### config.mk
export PLATFORM = ihp-sg13g2
export DESIGN_NAME = imager_rx_mlane
export DESIGN_NICKNAME = d
export VERILOG_FILES = /design/src/rtl/imager_rx_mlane.sv
export SDC_FILE = /design/constraint.sdc
export NUM_CORES = 1
export LEC_CHECK = 0
export BUFFER_PORTS_ARGS = -buffer_cell sg13g2_buf_2
export CAP_MARGIN = 30
export CORE_MARGIN = 25
export CORE_UTILIZATION = 59
export DETAILED_ROUTE_END_ITERATION = 12
export PLACE_DENSITY = 0.82
export SETUP_SLACK_MARGIN = 0.05
export SLEW_MARGIN = 20
export SYNTH_ARGS = -nofsm -noshare
export SYNTH_HDL_FRONTEND = slang
export SYNTH_SLANG_ARGS = --single-unit
export TNS_END_PERCENT = 20
### constraint.sdc
create_clock -name clki -period 2.51 [get_ports clki]
set_input_delay 0.3765 -clock clki [delete_from_list [all_inputs] [get_ports clki]]
set_output_delay 0.3765 -clock clki [all_outputs]
set_load 0.01 [all_outputs]
### src/rtl/imager_rx_mlane.sv
// imager_rx_mlane: multi-lane parallel sensor receiver with per-frame crop window and row-length check
`ifndef DTYPE_WIDTH
`define DTYPE_WIDTH 3
`define DTYPE_FRAME_START 3'd1
`define DTYPE_FRAME_END 3'd2
`define DTYPE_ROW_START 3'd3
`define DTYPE_ROW_END 3'd4
`define DTYPE_PIXEL 3'd5
`endif

module imager_rx_mlane #(
  parameter int PIXEL_WIDTH = 12,
  parameter int DATA_WIDTH = 16,
  parameter int NUM_LANES = 2,
  parameter int DIM_WIDTH = 16
) (
  input  logic clki,
  input  logic resetb_clki,
  input  logic enable,
  input  logic fv,
  input  logic lv,
  input  logic dvi,
  input  logic [NUM_LANES*PIXEL_WIDTH-1:0] datai,
  input  logic left_justify,
  input  logic test_pat,
  input  logic crop_en,
  input  logic [DIM_WIDTH-1:0] crop_row_start,
  input  logic [DIM_WIDTH-1:0] crop_rows,
  input  logic [DIM_WIDTH-1:0] crop_col_start,
  input  logic [DIM_WIDTH-1:0] crop_cols,
  output logic [DIM_WIDTH-1:0] num_rows,
  output logic [DIM_WIDTH-1:0] num_cols,
  output logic [15:0] frame_count,
  output logic row_len_err,
  output logic dvo,
  output logic [`DTYPE_WIDTH-1:0] dtypeo,
  output logic [NUM_LANES*DATA_WIDTH-1:0] datao
);
  localparam int LW = NUM_LANES * PIXEL_WIDTH;
  localparam int CW = DIM_WIDTH > 16 ? DIM_WIDTH : 16;
  localparam logic [DIM_WIDTH-1:0] STEP = DIM_WIDTH'(NUM_LANES);
  localparam logic [DIM_WIDTH-1:0] COL_MASK = ~DIM_WIDTH'(NUM_LANES - 1);
  typedef enum logic [1:0] {S_WAIT, S_IDLE, S_FRAME} state_t;
  state_t r_state, w_state_nxt;
  (* IOB = "TRUE" *) logic r_fv_s, r_lv_s, r_dvi_s;
  (* IOB = "TRUE" *) logic [LW-1:0] r_data_s;
  logic r_fv_ss, r_lv_ss, r_dvi_ss, r_fv_sss, r_en_s;
  logic [LW-1:0] r_data_ss, w_pat;
  logic [DIM_WIDTH-1:0] r_row_cnt, r_col_cnt, r_num_rows, r_num_cols;
  logic [15:0] r_frame_cnt;
  logic r_crop_en, r_fe_d, r_re_d, r_first_seen, r_len_sticky, r_row_len_err;
  logic [DIM_WIDTH-1:0] r_crs, r_crr, r_ccs, r_ccc, r_first_len;
  logic [`DTYPE_WIDTH-1:0] r_a_typ, w_typ, r_dtype;
  logic [LW-1:0] r_a_pix;
  logic [CW-1:0] r_a_ctl, w_ctl;
  logic r_dvo;
  logic [NUM_LANES*DATA_WIDTH-1:0] r_datao, w_datao;
  logic w_fv_rise, w_fv_fall, w_lv_rise, w_lv_fall, w_beat, w_row_in, w_col_in;
  logic w_frm, w_pix, w_fs, w_fe, w_rs, w_re;
  logic [DIM_WIDTH-1:0] w_col_inc, w_col_nxt, w_row_nxt, w_row_idx;
  logic [DIM_WIDTH:0] w_row_end, w_col_end;

  assign w_fv_rise = r_fv_s & ~r_fv_ss;
  assign w_fv_fall = ~r_fv_s & r_fv_ss;
  assign w_lv_rise = r_lv_s & ~r_lv_ss;
  assign w_lv_fall = ~r_lv_s & r_lv_ss;
  assign w_beat = r_fv_ss & r_lv_ss & r_dvi_ss;
  assign w_col_inc = r_col_cnt + (w_beat ? STEP : '0);
  assign w_col_nxt = w_lv_rise ? '0 : w_col_inc;
  assign w_row_nxt = w_fv_rise ? '0 : r_row_cnt + DIM_WIDTH'(w_lv_fall);
  assign w_row_end = {1'b0, r_crs} + {1'b0, r_crr};
  assign w_col_end = {1'b0, r_ccs} + {1'b0, r_ccc};
  assign w_row_in = ~r_crop_en | (r_row_cnt >= r_crs && {1'b0, r_row_cnt} < w_row_end);
  assign w_col_in = ~r_crop_en | (r_col_cnt >= r_ccs && {1'b0, r_col_cnt} < w_col_end);
  assign w_row_idx = r_crop_en ? r_row_cnt - r_crs : r_row_cnt;
  assign w_frm = r_en_s & (r_state == S_FRAME);
  assign w_pix = w_frm & w_beat & w_row_in & w_col_in;
  assign w_fs = r_en_s & (r_state == S_IDLE) & w_fv_rise;
  assign w_fe = w_frm & r_fe_d;
  assign w_rs = w_frm & w_lv_rise & w_row_in;
  assign w_re = w_frm & r_re_d;

  // test pattern uses the coordinates the beat will have once it reaches the _ss stage
  always_comb begin
    w_pat = '0;
    for (int i = 0; i < NUM_LANES; i++)
      w_pat[i*PIXEL_WIDTH +: PIXEL_WIDTH] = PIXEL_WIDTH'(w_row_nxt + w_col_nxt + DIM_WIDTH'(i));
  end

  // pad synchronisers; the pattern replaces sensor data ahead of the second stage
  always_ff @(posedge clki or negedge resetb_clki) begin
    if (!resetb_clki) begin
      {r_fv_s, r_lv_s, r_dvi_s, r_fv_ss, r_lv_ss, r_dvi_ss, r_fv_sss, r_en_s} <= '0;
      r_data_s <= '0;
      r_data_ss <= '0;
    end else begin
      {r_fv_s, r_lv_s, r_dvi_s} <= {fv, lv, dvi};
      {r_fv_ss, r_lv_ss, r_dvi_ss, r_fv_sss} <= {r_fv_s, r_lv_s, r_dvi_s, r_fv_ss};
      r_en_s <= enable;
      r_data_s <= datai;
      r_data_ss <= test_pat ? w_pat : r_data_s;
    end
  end

  // one word per cycle by fixed priority; lower-priority events in the same cycle are dropped
  always_comb begin
    w_typ = w_pix ? `DTYPE_PIXEL : w_fs ? `DTYPE_FRAME_START : w_fe ? `DTYPE_FRAME_END :
            w_rs ? `DTYPE_ROW_START : w_re ? `DTYPE_ROW_END : '0;
    w_ctl = w_pix ? '0 : w_fs ? CW'(r_frame_cnt) : (!w_fe && w_rs) ? CW'(w_row_idx) : '0;
    w_state_nxt = !r_en_s ? S_WAIT :
                  (r_state == S_WAIT && !(r_fv_s | r_fv_ss | r_fv_sss)) ? S_IDLE :
                  (r_state == S_IDLE && w_fv_rise) ? S_FRAME :
                  (r_state == S_FRAME && w_typ == `DTYPE_FRAME_END) ? S_IDLE : r_state;
  end

  // state register
  always_ff @(posedge clki or negedge resetb_clki) begin
    if (!resetb_clki) r_state <= S_WAIT;
    else r_state <= w_state_nxt;
  end

  // counters, crop shadows, delayed falls and row-length tracking
  always_ff @(posedge clki or negedge resetb_clki) begin
    if (!resetb_clki) begin
      {r_row_cnt, r_col_cnt, r_num_rows, r_num_cols, r_first_len} <= '0;
      {r_crs, r_crr, r_ccs, r_ccc} <= '0;
      r_frame_cnt <= '0;
      {r_crop_en, r_fe_d, r_re_d, r_first_seen, r_len_sticky, r_row_len_err} <= '0;
    end else begin
      r_row_cnt <= w_row_nxt;
      r_col_cnt <= w_col_nxt;
      r_frame_cnt <= r_frame_cnt + 16'(w_fv_rise);
      r_fe_d <= w_fv_fall;
      r_re_d <= w_lv_fall & w_row_in;
      if (w_fv_fall) begin
        r_num_rows <= w_row_nxt;
        r_num_cols <= w_col_inc;
      end
      if (w_fv_rise) begin
        r_crop_en <= crop_en;
        r_crs <= crop_row_start;
        r_crr <= crop_rows;
        r_ccs <= crop_col_start & COL_MASK;
        r_ccc <= crop_cols & COL_MASK;
        r_first_seen <= 1'b0;
        r_len_sticky <= 1'b0;
      end else if (w_lv_fall) begin
        r_first_seen <= 1'b1;
        if (!r_first_seen) r_first_len <= w_col_inc;
        else if (w_col_inc != r_first_len) r_len_sticky <= 1'b1;
      end
      if (w_typ == `DTYPE_FRAME_END) r_row_len_err <= r_len_sticky;
    end
  end

  // lane formatting of the selected word
  always_comb begin
    w_datao = '0;
    w_datao[DATA_WIDTH-1:0] = DATA_WIDTH'(r_a_ctl);
    for (int i = 0; i < NUM_LANES; i++)
      if (r_a_typ == `DTYPE_PIXEL)
        w_datao[i*DATA_WIDTH +: DATA_WIDTH] = left_justify ?
          DATA_WIDTH'(r_a_pix[i*PIXEL_WIDTH +: PIXEL_WIDTH]) << (DATA_WIDTH - PIXEL_WIDTH) :
          DATA_WIDTH'(r_a_pix[i*PIXEL_WIDTH +: PIXEL_WIDTH]);
  end

  // select stage then format/output stage
  always_ff @(posedge clki or negedge resetb_clki) begin
    if (!resetb_clki) begin
      r_a_typ <= '0;
      r_a_pix <= '0;
      r_a_ctl <= '0;
      r_dvo <= 1'b0;
      r_dtype <= '0;
      r_datao <= '0;
    end else begin
      r_a_typ <= w_typ;
      r_a_pix <= w_pix ? r_data_ss : '0;
      r_a_ctl <= w_ctl;
      r_dvo <= r_a_typ != '0;
      r_dtype <= r_a_typ;
      r_datao <= w_datao;
    end
  end

  assign num_rows = r_num_rows;
  assign num_cols = r_num_cols;
  assign frame_count = r_frame_cnt;
  assign row_len_err = r_row_len_err;
  assign dvo = r_dvo;
  assign dtypeo = r_dtype;
  assign datao = r_datao;
endmodule
==> Word-level counts from Yosys, hierarchy flattened <==
Index checks and enable logic that the tools add are counted.
{ "totals": {"reg_bits": 301, "word_cells": 122} }
{ "classes": {"addsub": 8, "order_cmp": 4, "eq_ne": 6, "mux": 28, "n_bitwise": 28, "n_reduce_logical": 15} }
{ "op_table": {"columns": ["operator", "count"], "rows": [
  ["$mux W16", 10],
  ["$mux W24", 2],
  ["$add A16 B16 Y17", 2],
  ["$lt A16 B17 Y1", 2],
  ["$add A16 B1 Y16", 2],
  ["$ge A16 B16 Y1", 2],
  ["$and A1 B1 Y1", 17],
  ["$add A16 B2 Y16", 1],
  ["$ne A16 B16 Y1", 1],
  ["$sub A16 B16 Y16", 1],
  ["$mux W3", 5],
  ["$add A12 B1 Y12 const B", 1],
  ["$add A12 B12 Y12", 1],
  ["$mux W2", 5],
  ["$not A1 Y1", 7],
  ["$logic_and A1 B1 Y1", 6],
  ["$mux W1", 6],
  ["$reduce_and A3 Y1", 2],
  ["$reduce_bool A2 Y1", 3],
  ["$ne A4 B1 Y1 const B", 1],
  ["$or A1 B1 Y1", 4],
  ["$eq A3 B2 Y1 const B", 1],
  ["$eq A3 B3 Y1 const B", 1],
  ["$reduce_bool A3 Y1", 1],
  ["4 further kinds", 5]
]} }

==> Depth between registers and ports, before layout <==
Gate-level depths: netlist of run 1.
{ "logic_depth": {"word_depth": 15, "ltp_mapped": 21, "depth_no_buf": 14} }

==> Worst setup path after synthesis of run 1 <==
OpenSTA, ideal clock, no wires.
{ "synth_timing": {"path_kind": "register to register", "start": "reg r_lv_ss", "end": "reg r_data_ss[22]", "setup_time_ps": 121, "t_arrival_ps": 2105, "required_ps": 2389, "path_slack_ps": 284, "stages_incl_launch_ff": 19, "path_buffers": 4, "period_less_slack_ps": 2226, "path_cell_list": "dfrbpq_1 > buf_16 > and4_2 > buf_8 > a21o_1 > a21o_1 > buf_2 > inv_1 > or2_2 > a221oi_1 > o21ai_1 > nand2_2 > o21ai_1 > buf_4 > a221oi_1 > nor2_2 > xnor2_1 > xnor2_1 > a21oi_2"} }
{ "synth_via": {"elab_chain_cells": 8, "elab_cells_between_ends": 13, "cone_classes": "4 x add/sub; 4 x mux; 5 x bitwise"} }
{ "synth_lines": {"columns": ["element", "line", "rtl"], "rows": [
  ["start: declaration", "47", "logic r_fv_ss, r_lv_ss, r_dvi_ss, r_fv_sss, r_en_s;"],
  ["start signal: assignment", "98", "{r_fv_ss, r_lv_ss, r_dvi_ss, r_fv_sss} <= {r_fv_s, r_lv_s, r_dvi_s, r_fv_ss};"],
  ["$and A1 B1 Y1 (2 in a row)", "67", "assign w_beat = r_fv_ss & r_lv_ss & r_dvi_ss;"],
  ["$mux W2", "68", "assign w_col_inc = r_col_cnt + (w_beat ? STEP : '0);"],
  ["$add A16 B2 Y16", "68", null],
  ["$mux W16 (*)", "69", "assign w_col_nxt = w_lv_rise ? '0 : w_col_inc;"],
  ["net w_col_nxt[3]", "60", "logic [DIM_WIDTH-1:0] w_col_inc, w_col_nxt, w_row_nxt, w_row_idx;"],
  ["$add A12 B12 Y12 (*)", "87", "w_pat[i*PIXEL_WIDTH +: PIXEL_WIDTH] = PIXEL_WIDTH'(w_row_nxt + w_col_nxt + DIM_WIDTH'(i));"],
  ["$add A12 B1 Y12 (*)", "87", null],
  ["$mux W24 (*)", "101", "r_data_ss <= test_pat ? w_pat : r_data_s;"],
  ["end signal: assignment", "101", null],
  ["end: declaration", "48", "logic [LW-1:0] r_data_ss, w_pat;"]
]} }
The timed path passes the listed nets; every way through them passes the cells marked *.
A chain may end at the register's enable or synchronous reset.

==> Worst setup path in the final report of run 1 <==
{ "layout_timing": {"start": "reg r_crs[5]", "end": "reg r_a_typ[0]"} }
{ "layout_via": {"elab_chain_cells": 9, "elab_cells_between_ends": 12, "cone_classes": "1 x add/sub; 2 x order compare; 4 x mux; 4 x bitwise; 1 x reduce/logical"} }
{ "layout_lines": {"columns": ["element", "line", "rtl"], "rows": [
  ["start: declaration", "52", "logic [DIM_WIDTH-1:0] r_crs, r_crr, r_ccs, r_ccc, r_first_len;"],
  ["start signal: assignment", "141", "r_crs <= crop_row_start;"],
  ["$add A16 B16 Y17", "71", "assign w_row_end = {1'b0, r_crs} + {1'b0, r_crr};"],
  ["$lt A16 B17 Y1", "73", "assign w_row_in = ~r_crop_en | (r_row_cnt >= r_crs && {1'b0, r_row_cnt} < w_row_end);"],
  ["$logic_and A1 B1 Y1 (*)", "73", null],
  ["$or A1 B1 Y1 (*)", "73", null],
  ["$and A1 B1 Y1", "80", "assign w_rs = w_frm & w_lv_rise & w_row_in;"],
  ["$mux W3", "108", "w_rs ? `DTYPE_ROW_START : w_re ? `DTYPE_ROW_END : '0;"],
  ["$mux W3 (2 in a row)", "107", "w_typ = w_pix ? `DTYPE_PIXEL : w_fs ? `DTYPE_FRAME_START : w_fe ? `DTYPE_FRAME_END :"],
  ["$mux W3 (*)", "107", null],
  ["net w_typ[0]", "53", "logic [`DTYPE_WIDTH-1:0] r_a_typ, w_typ, r_dtype;"],
  ["end signal: assignment", "177", "r_a_typ <= w_typ;"],
  ["end: declaration", "53", null]
]} }
Marked as above.

==> out/metrics.cfg, run 1 <==
[placed_design]
gp_congestion=0.540
hpwl_um=47600
post-place-ws_ns=-0.00333
numPortBuffers=179

[layout]
multi_input_area_um2=13000
final_nets=2194
layout_commonest_cell=dfrbpq_1
area_delta_synth_final_pct=12.2
antenna_cells=0
drive_gt1_share_pct=16.0
final_cell_mix=286 x dfrbpq_1, 201 x buf_1, 199 x buf_2
n_fill_cell=2294
ff_latch_area_um2=14800

[critical_path]
critPathCaptureType=flop
critPathMaxStageDelay_ns=0.28
cp_cell_sequence=or2_1, o21ai_1, a22oi_1, o21ai_1, a21o_1, buf_1, and3_1, o21ai_1, nand4_1, a21o_1, and4_1, o21ai_1, or3_2, buf_1, nand3_1
required_ns=2.67
setup.worst_path.class=flop to flop
cp_max_fo=7
crit_top_cell=o21ai_1
cp_top_family=compound AO/OA/AOI/OAI gates
path_buf_inv=2
cpMaxStageDelayCell=dfrbpq_1
arrival_ns=2.63
setup.worst_path.start_class=flop

[clock_tree]
h-tree-depth=3
numCtsBuffers=47
clock_latency_ns=0.31
root_buffer=buf_8
cts.clk_slew.worst_paths_ns=0.02
cts.sinks=301
clockBufferDepth=3
holdBufCountCts=0
cts_tree=done

[detailed_routing]
vias=13800
route.detailed.drc=0
vias_per_cell=6.58
drt-total-wl_um=62100
drt_iter0_markers=1030
firstDrtPassIters=5
postRouteAntennaNets=0
wl_metal2_um=32300
metal3_length_um=26400
route.metal4.wl_um=3380
wl_per_cell_um=29.6

[logic_synthesis]
synth.avg_cell_area_um2=16.5
ys_types=40
synth_flop_cell=dfrbpq_1
synth_area_leaders=dfrbpq_1 49%, xnor2_1 5.4%, o21ai_1 5.2%, nand2_1 4.7%, mux2_1 4.2%
syn-cell-area_um2=30200
seq_area_frac_synth_pct=48.8
syn_inst=1829
synth_top_area_cell=dfrbpq_1
ys_ff_latch=301
ys_warn_count=1
synth_nets=1926
synth.top_cell.area_share_pct=48.8

[global_route]
busiest_layer=Metal2
use_metal2_pct=25.4
antenna_found_initial=0
grt_pass1_wl_um=92400
overflow=0
grt_max_degree=9
grtUsageTotal_pct=10.1
use_metal4_pct=0.504
grt_pass1_vias=13500
metal3_usage_pct=15.7

[floorplanning]
start_util_pct=60.0
ioPinCount=182
die_w_um=276
core_area_um2=50300
num_tap_cells=0
dieHeight_um=276
std_cell_rows=59
die-area_um2=76300

[power]
leakage_uw=1.27
powerDensity_nw_per_um2=378
finalPower_uw=12800
peakVddDrop_mv=11.1

[sta]
worstMarginPinSlew_ns=0.551
period_share_pct=98.2
clock.fmax_ghz=0.406
timing.final.setup_violations=0
final_max_slew_viol_count=0
worst_slack_ns=0.0450
fin_crit_ns=2.47
maxSlewHeadroom_pct=78.0
finalHoldViolCount=0
rsz0062_at_grt=yes
clock_skew_ns=0.00986
drv_fanout=0

[status]
status=finished, final reports clean

[job]
maxCapViolations=0

[worst_hold_path]
min_path_type=input pin to flop

[per-stage QoR]
stage	utilization (%)	area (um2)	hold slack (ns)	instances	TNS [ns]
6_report	67.4	33900	0.156	2098	0
5_1_grt	67.4	33900	0.120	2098	-1.05
4_1_cts	65.9	33200	0.132	2044	0
3_5_place_dp	61.7	31000	0.186	1988	-0.00333
3_3_place_gp	61.7	31000	0.184	1988	0
2_1_floorplan	-	30200	0.184	1829	0
[power breakdown]
part	internal [uW]	total, uW	switching [uW]
combinational	751	1730	978
sequential	6880	7110	229
clock	2600	3980	1380
[final timing paths]
path	endpoint	start	depth (start not counted)	slack, ns
worst max-delay path	r_a_typ[0]$_DFF_PN0_	r_crs[5]$_DFFE_PN0P_	15	0.04
worst max register to register	r_a_typ[0]$_DFF_PN0_	r_crs[5]$_DFFE_PN0P_	15	0.04
worst min register to register	r_dvi_ss$_DFF_PN0_	r_dvi_s$_DFF_PN0_	0	0.19
min in group asynchronous	r_data_ss[11]$_DFF_PN0_	resetb_clki	1	0.33
worst min-delay path	r_dvi_s$_DFF_PN0_	dvi	1	0.16
max in group asynchronous	r_crs[15]$_DFFE_PN0P_	resetb_clki	4	1.39
[layout make-up]
| class | count | area share [%] |
|---|---|---|
| Inverter | 80 | 1.30 |
| Multi-Input combinational cell | 1250 | 38.4 |
| Sequential cell | 301 | 43.6 |
| Clock buffer | 50 | 6.05 |
| Timing Repair Buffer | 417 | 10.7 |
[worst reg2reg max path, stage by stage (launching register included)]
cell and delay [ns]:
dfrbpq_1 0.28, or2_1 0.16, o21ai_1 0.09, a22oi_1 0.15, o21ai_1 0.16, a21o_1 0.19
buf_1 0.08, and3_1 0.09, o21ai_1 0.18, nand4_1 0.15, a21o_1 0.14, and4_1 0.12
o21ai_1 0.12, or3_2 0.20, buf_1 0.10, nand3_1 0.11
[repair_timing]
| item | in CTS | in global routing |
|---|---|---|
| gates resized for setup | 3 | 68 |
| setup buffers | 6 | 54 |
| endpoints found under the setup margin | 35 | 58 |
| pin swaps | 4 | 86 |
[layer usage]
layer	vias to the layer above	part of all wire, %
Metal1	6836	-
Metal2	6403	52
Metal3	548	42
Metal4	12	5.4
Metal5	-	0.17
[cell usage after synthesis (all sizes together), types with 13 or more instances]
cell    instances
dfrbpq        301
buf           198
nand2         198
o21ai         173
nor2          143
xnor2         113
a21oi         107
inv            80
mux2           71
and2           68
xor2           50
nor3           49
nand3          46
a21o           37
nand2b         31
a221oi         24
or2            22
nand4          21
nor2b          21
a22oi          20
and3           14
nor4           13
[registers in the layout (all words and copies together) (netlist names), 24 cells and up]
register   cells
datao         32
r_a_pix       24
r_data_s      24
r_data_ss     24
[kinds of logic (layout without fill, tap and decap cells)]
group | after synthesis | count (layout) | share of synthesized area, %
and+or+nand+nor | 655 | 655 | 18.6
AOI/OAI and AO/OA | 361 | 361 | 11.9
DFF | 301 | 301 | 48.8
buffers and inverters | 278 | 547 | 8.54
xor gates and xnor gates | 163 | 163 | 7.83
muxes | 71 | 71 | 4.27
(Power assumes the default switching activity.)
==> run 2, diff against run 1 <==
- CORE_UTILIZATION: 59 -> 54
- CTS_CLUSTER_SIZE: not set -> 5
- PLACE_DENSITY: 0.82 -> 0.79
- clock period: 2.51 -> 2.1 ns (I/O delays scaled with it)
==> out/metrics.cfg, run 2 (same netlist as run 1, synthesis figures left out) <==
[global_route]
grt_pass1_wl_um=101000  ; +9.8%
grt_pass1_vias=14600  ; +7.9%
antenna_found_initial=0  ; unchanged
grtUsageTotal_pct=10.5  ; +0.37 points
grt_max_degree=17  ; +8
overflow=0  ; unchanged

[critical_path]
arrival_ns=2.67  ; +0.04 ns
path_buf_inv=2  ; unchanged
cp_max_fo=6  ; -1
critPathCaptureType=flop
cp_cell_sequence=buf_1, nand2b_1, a221oi_1, o21ai_1, a21oi_1, a21o_1, a221oi_1, nor3_1, nor3_1, a221oi_1, and4_2, o21ai_1, or3_2, buf_8, o21ai_1
reg2regPathDepth=15  ; unchanged
required_ns=2.34  ; -0.33 ns
setup.worst_path.class=flop to flop
setup.worst_path.start_class=flop
critPathMaxStageDelay_ns=0.28  ; about the same
cpMaxStageDelayCell=or3_2
cp.depth=15  ; unchanged
rrSetupSlack_ns=-0.33  ; -0.37 ns
cp_top_family=compound AO/OA/AOI/OAI gates

[placed_design]
gp_congestion=0.528  ; -2.2%
numPortBuffers=179  ; unchanged
dp_cells=2266  ; +14%
hpwl_um=50500  ; +6.2%
placed_area_um2=33200  ; +6.8%

[sta]
finalHoldViolCount=0  ; unchanged
rsz0062_at_grt=yes
fin_crit_ns=2.43  ; -0.0361 ns
maxSlewHeadroom_pct=85.4  ; +7.4 points
worst_slack_ns=-0.329  ; -0.374 ns
timing.hold.ws_ns=0.0901  ; -0.0662 ns
finalSetupTns_ns=-11.31  ; -11.31 ns
clock_skew_ns=0.00863  ; -0.00123 ns
drv_fanout=1  ; +1
timing.final.setup_violations=57  ; +57
period_share_pct=116  ; +17 points
worstMarginPinSlew_ns=0.365  ; -0.186 ns
clock.fmax_ghz=0.412  ; +1.5%
final_max_slew_viol_count=0  ; unchanged

[layout]
final_cell_mix=411 x buf_1, 291 x dfrbpq_1, 217 x buf_2
antenna_cells=0  ; unchanged
largest_register_ffs=32  ; unchanged
final_cells=2386  ; +14%
final_nets=2478  ; +13%
drive_gt1_share_pct=15.8  ; -0.26 points
postLayoutCellArea_um2=37600  ; +11%
layout_commonest_cell=buf_1
area_delta_synth_final_pct=24.5

[detailed_routing]
vias=15000  ; +8.4%
route.detailed.drc=0  ; unchanged
route.metal4.wl_um=3900  ; +15%
firstDrtPassIters=5  ; unchanged
drt-total-wl_um=66600  ; +7.2%
postRouteAntennaNets=0  ; unchanged
metal3_length_um=27500  ; +4.3%
wl_per_cell_um=27.9  ; -5.7%
drt_iter0_markers=902  ; -12%
vias_per_cell=6.27  ; -4.7%
wl_metal2_um=35200  ; +9.1%

[floorplanning]
num_tap_cells=0  ; unchanged
die-area_um2=82100  ; +7.6%
dieHeight_um=286  ; +3.7%
die_w_um=286  ; +3.7%
std_cell_rows=62  ; +5.1%
core_area_um2=55200  ; +9.8%
start_util_pct=54.7  ; -5.3 points
ioPinCount=182  ; unchanged

[job]
maxCapViolations=0  ; unchanged

[power]
p_comb_share_pct=12.4  ; -1.1 points
powerDensity_nw_per_um2=494  ; +31%
internal_power_uw=14900  ; +45%
p_sw_share_pct=19.9  ; -0.29 points
seqPwrFrac_pct=45.6  ; -9.9 points
clkPwrFrac_pct=42.0  ; +11 points
peakVddDrop_mv=9.87  ; -11%
leakage_uw=1.43  ; +13%
p_sw_uw=3700  ; +43%
finalPower_uw=18600  ; +45%

[clock_tree]
cts.clk_slew.worst_paths_ns=0.02  ; about the same
root_buffer=buf_8
numCtsBuffers=78  ; +66%
clock_latency_ns=0.39  ; +0.08 ns
clockBufferDepth=3  ; unchanged
cts.sinks=301  ; unchanged
cts_tree=done
h-tree-depth=4  ; +1

[worst_hold_path]
hold_depth=3  ; +2
min_path_type=input pin to flop

[status]
violations=max-fanout violations, negative setup slack
status=complete, but fails checks

## run 2: changes by cell type in the layout (fill, tap and decap cells not counted), moves of 11 or more
cell           before  now
buf_2             199  217
buf_1             201  411
dlygate4sd3_1       0   28
buf_16             40   80
buf_8              21   10
## run 2: per-layer routing
| metal | vias up | share of wire [%] | GRT usage, % |
|---|---|---|---|
| Metal5 | - | 0.018 | 0 |
| Metal4 | 2 | 5.9 | 0.436 |
| Metal3 | 618 | 41 | 15.5 |
| Metal2 | 6921 | 53 | 27.3 |
| Metal1 | 7418 | - | - |
## run 2: power groups by stage
stage | combinational, uW | clock (uW) | sequential (uW)
global route | 2530 | 8070 | 8510
finish | 2300 | 7790 | 8470
global placement | 2100 | 0 | 8490
floorplan | 1590 | 0 | 8390
detailed placement | 2180 | 0 | 8510
CTS | 2260 | 7820 | 8470
## run 2: worst reg2reg max path, stage delays in order, from the launching register on
cell and delay [ns]:
dfrbpq_1 0.19, buf_1 0.12, nand2b_1 0.12, a221oi_1 0.18, o21ai_1 0.11, a21oi_1 0.11, a21o_1 0.14, a221oi_1 0.14
nor3_1 0.14, nor3_1 0.08, a221oi_1 0.12, and4_2 0.24, o21ai_1 0.09, or3_2 0.28, buf_8 0.12, o21ai_1 0.11
## run 2: through the flow
| step | utilization [%] | setup slack, ns |
|---|---|---|
| final | 68.1 | -0.329 |
| after global routing | 68.1 | -0.527 |
| after CTS | 67.8 | -0.244 |
| after detailed placement | 60.0 | -0.302 |
| after global placement | 60.0 | -0.169 |
| after floorplan | - | -0.0501 |
## run 2: path summary, 6_finish.rpt
check,startpoint,end
max,r_crs[1]$_DFFE_PN0P_,r_a_ctl[1]$_DFF_PN0_
min,crop_col_start[12],r_ccs[12]$_DFFE_PN0P_
max reg2reg,r_crs[1]$_DFFE_PN0P_,r_a_ctl[1]$_DFF_PN0_
min reg2reg,r_dvi_s$_DFF_PN0_,r_dvi_ss$_DFF_PN0_
max in group asynchronous,resetb_clki,num_rows[1]$_DFFE_PN0P_
min in group asynchronous,resetb_clki,r_row_cnt[1]$_DFF_PN0_
## run 2: repair_timing
item / in CTS / in global routing
resized for setup: 22 / 32
pin swaps: 34 / 24
setup buffers: 5 / 2
hold endpoints to repair: 28 / 0
hold buffers: 28 / 0
endpoints found under the setup margin: 75 / 78
## run 2: cell type report
type / instances / area (um2)
clock buffer: 84 / 3690
inverter: 80 / 439
sequential: 301 / 14800
fill: 2401 / 17600
multi-input combinational: 1250 / 13000
timing repair buffer: 670 / 5700
clock inverter: 1 / 5.44
==> run 3, diff against run 2 <==
- ABC_AREA: not set -> 1
- CORE_UTILIZATION: 54 -> 53
- clock period: 2.1 -> 2 ns (I/O delays scaled with it)
==> out/metrics.cfg, run 3 <==
[clock_tree]
clockBufferDepth=3  ; unchanged
numCtsBuffers=78  ; unchanged
h-tree-depth=4  ; unchanged
root_buffer=buf_8
cts.sinks=301  ; unchanged
clock_latency_ns=0.40  ; about the same
cts.clk_slew.worst_paths_ns=0.02  ; about the same
cts_tree=done

[detailed_routing]
drt-total-wl_um=63900  ; -4.0%
wl_per_cell_um=26.8  ; -4.1%
drt_iter0_markers=1027  ; +14%
vias=14000  ; -6.6%
firstDrtPassIters=5  ; unchanged
vias_per_cell=5.85  ; -6.7%
route.detailed.drc=0  ; unchanged
postRouteAntennaNets=0  ; unchanged

[sta]
finalSetupTns_ns=-32.09  ; -20.79 ns
worst_slack_ns=-0.698  ; -0.369 ns
timing.final.setup_violations=84  ; +47%
final_max_slew_viol_count=0  ; unchanged
finalHoldViolCount=0  ; unchanged
drv_fanout=1  ; unchanged
fin_crit_ns=2.70  ; +0.269 ns
rsz0062_at_grt=yes
clock_skew_ns=0.0134  ; +0.00473 ns
worstMarginPinSlew_ns=0.443  ; +0.0774 ns
maxSlewHeadroom_pct=82.3  ; -3.1 points
clock.fmax_ghz=0.371  ; -10%
period_share_pct=135  ; +19 points

[logic_synthesis]
ys_ff_latch=301  ; unchanged
synth_compound_gate_area_share_pct=9.09  ; -2.8 points
ys_warn_count=1  ; unchanged
synth.avg_cell_area_um2=15.9  ; -4.0%
synth_area_leaders=dfrbpq_1 55%, nand2_1 7.9%, nor2_1 5.5%, inv_1 4.5%, o21ai_1 4.1%
synth_comb_area_leader=simple AND/OR/NAND/NOR gates
seq_area_frac_synth_pct=55.5  ; +6.7 points
synth_commonest_cells=301 x dfrbpq_1, 290 x nand2_1, 218 x inv_1
synth_flop_cell=dfrbpq_1
syn_inst=1676  ; -8.4%
synth_nets=1773  ; -7.9%
yosysMostFrequentCell=dfrbpq_1
synth_top_area_cell=dfrbpq_1
synthXorXnorAreaFrac_pct=5.08  ; -2.8 points
syn-cell-area_um2=26600  ; -12%
synth.top_cell.area_share_pct=55.5  ; +6.7 points
synthSimpleGateAreaFrac_pct=22.0  ; +3.4 points
muxShareOfSynthArea_pct=2.12  ; -2.2 points
ys_types=32  ; -20%

[placed_design]
numPortBuffers=179  ; unchanged
gp_congestion=0.519  ; -1.8%
dp_cells=2228  ; -1.7%
hpwl_um=44400  ; -12%

[layout]
area_delta_synth_final_pct=35.1
final_cell_mix=425 x buf_1, 293 x dfrbpq_1, 274 x nand2_1
ff_latch_area_um2=14800  ; about the same
final_cells=2388  ; +0.084%
finalCoreUtilization_pct=73.4  ; +5.3 points
drive_gt1_share_pct=18.8  ; +3.1 points
final_nets=2475  ; -0.12%
antenna_cells=0  ; unchanged
n_fill_cell=1985  ; -17%
largest_register_ffs=32  ; unchanged
layout_commonest_cell=buf_1
multi_input_area_um2=10500  ; -19%

[global_route]
grt_max_degree=17  ; unchanged
overflow=0  ; unchanged
antenna_found_initial=0  ; unchanged
grt_pass1_wl_um=95800  ; -5.6%
grt_pass1_vias=13600  ; -6.6%
grtUsageTotal_pct=10.8  ; +0.32 points

[floorplanning]
ioPinCount=182  ; unchanged
die-area_um2=75000  ; -8.6%
std_cell_rows=58  ; -6.5%
start_util_pct=54.3  ; -0.37 points
core_area_um2=48900  ; -11%
num_tap_cells=0  ; unchanged
die_w_um=274  ; -4.4%
dieHeight_um=274  ; -4.4%

[power]
clkPwrFrac_pct=43.4  ; +1.4 points
powerDensity_nw_per_um2=527  ; +6.7%
finalPower_uw=18900  ; +1.9%
seqPwrFrac_pct=46.4  ; +0.8 points
peakVddDrop_mv=37.6  ; +280%
p_comb_share_pct=10.2  ; -2.2 points
p_sw_uw=3580  ; -3.1%
leakage_uw=1.13  ; -21%
internal_power_uw=15300  ; +3.2%
p_sw_share_pct=18.9  ; -0.98 points

[status]
status=complete, but fails checks
violations=max-fanout violations, negative setup slack

[job]
maxCapViolations=0  ; unchanged

[critical_path]
required_ns=2.27  ; -0.07 ns
setup.worst_path.class=flop to flop
crit_top_cell=inv_2
setup.worst_path.start_class=flop
cp_max_fo=3  ; -3
critPathCaptureType=flop
critPathMaxStageDelay_ns=0.19  ; -0.09 ns
cpMaxStageDelayCell=xor2_1
arrival_ns=2.97  ; +0.30 ns

[worst_hold_path]
min_path_type=input pin to flop

-- run 3: changes by cell type in the layout (fill, tap and decap cells not counted), moves of 28 or more --
cell / delta
a21o_1: -28
nand2_2: +39
inv_1: +134
nor2_1: +56
xnor2_1: -51
nor3_1: -33
nand2_1: +81
mux2_1: -39
o21ai_1: -53
and2_1: -63
-- run 3: through the flow --
step	hold WS [ns]	cell area [um2]	setup slack, ns
3_3_place_gp	0.204	31000	-0.400
2_1_floorplan	0.184	26600	-0.300
3_5_place_dp	0.196	31000	-0.487
5_1_grt	0.0186	35900	-0.868
6_report	0.0725	35900	-0.698
4_1_cts	0.0266	35800	-0.599
-- run 3: cell families (layout without fill, tap and decap cells) --
logic type | after synthesis | count (layout)
muxes | 31 | 31
xor gates and xnor gates | 93 | 93
AOI/OAI and AO/OA | 255 | 255
DFF | 301 | 301
buffers and inverters | 272 | 984
and+or+nand+nor | 724 | 724
-- run 3: final cells by class --
type,count,area share (%)
Clock buffer,89,10.4
Clock inverter,1,0.0152
Inverter,224,3.46
Multi-Input combinational cell,1103,29.2
Sequential cell,301,41.1
Timing Repair Buffer,670,15.9
-- run 3: path summary, 6_finish.rpt --
| path | startpoint | endpoint | slack, ns | cells past startpoint |
|---|---|---|---|---|
| max in group asynchronous | resetb_clki | r_data_ss[22]$_DFF_PN0_ | 1.08 | 4 |
| hold / removal | crop_col_start[1] | r_ccs[1]$_DFFE_PN0P_ | 0.07 | 3 |
| setup / recovery | r_lv_s$_DFF_PN0_ | r_data_ss[23]$_DFF_PN0_ | -0.70 | 30 |
| setup reg to reg | r_lv_s$_DFF_PN0_ | r_data_ss[23]$_DFF_PN0_ | -0.70 | 30 |
| hold reg to reg | r_dvi_s$_DFF_PN0_ | r_dvi_ss$_DFF_PN0_ | 0.20 | 0 |
| min in group asynchronous | resetb_clki | r_ccs[1]$_DFFE_PN0P_ | 0.31 | 2 |
-- run 3: repair_timing --
action | CTS | global route
endpoints found under the hold margin | 28 | 0
pin swaps | 33 | 26
hold buffers | 28 | 0
endpoints found under the setup margin | 85 | 105
gates resized for setup | 60 | 36
setup buffers | 48 | 14
-- run 3: layer usage --
metal | share of wire (%) | GRT usage [%] | wire length, um | vias up
Metal5 | 0.13 | 0 | 84 | -
Metal4 | 7.5 | 1.14 | 4800 | 14
Metal3 | 39 | 15.4 | 25100 | 608
Metal2 | 53 | 28.1 | 34000 | 6361
Metal1 | - | - | - | 6985
-- run 3: critical path: cells and delay by family, from the launching register on --
kind | cells | cell delay, ns
and+or+nand+nor | 15 | 1.19
buffers and inverters | 10 | 0.65
AOI/OAI and AO/OA | 4 | 0.34
xor gates and xnor gates | 1 | 0.19
DFF | 1 | 0.18
-- run 3: power groups by stage --
| stage | Combinational [uW] | Sequential (uW) | Clock (uW) |
|---|---|---|---|
| detailed placement | 1760 | 8810 | 0 |
| global route | 2140 | 8800 | 8500 |
| floorplan | 993 | 8800 | 0 |
| finish | 1930 | 8780 | 8220 |
| CTS | 1890 | 8770 | 8210 |
| global placement | 1710 | 8800 | 0 |
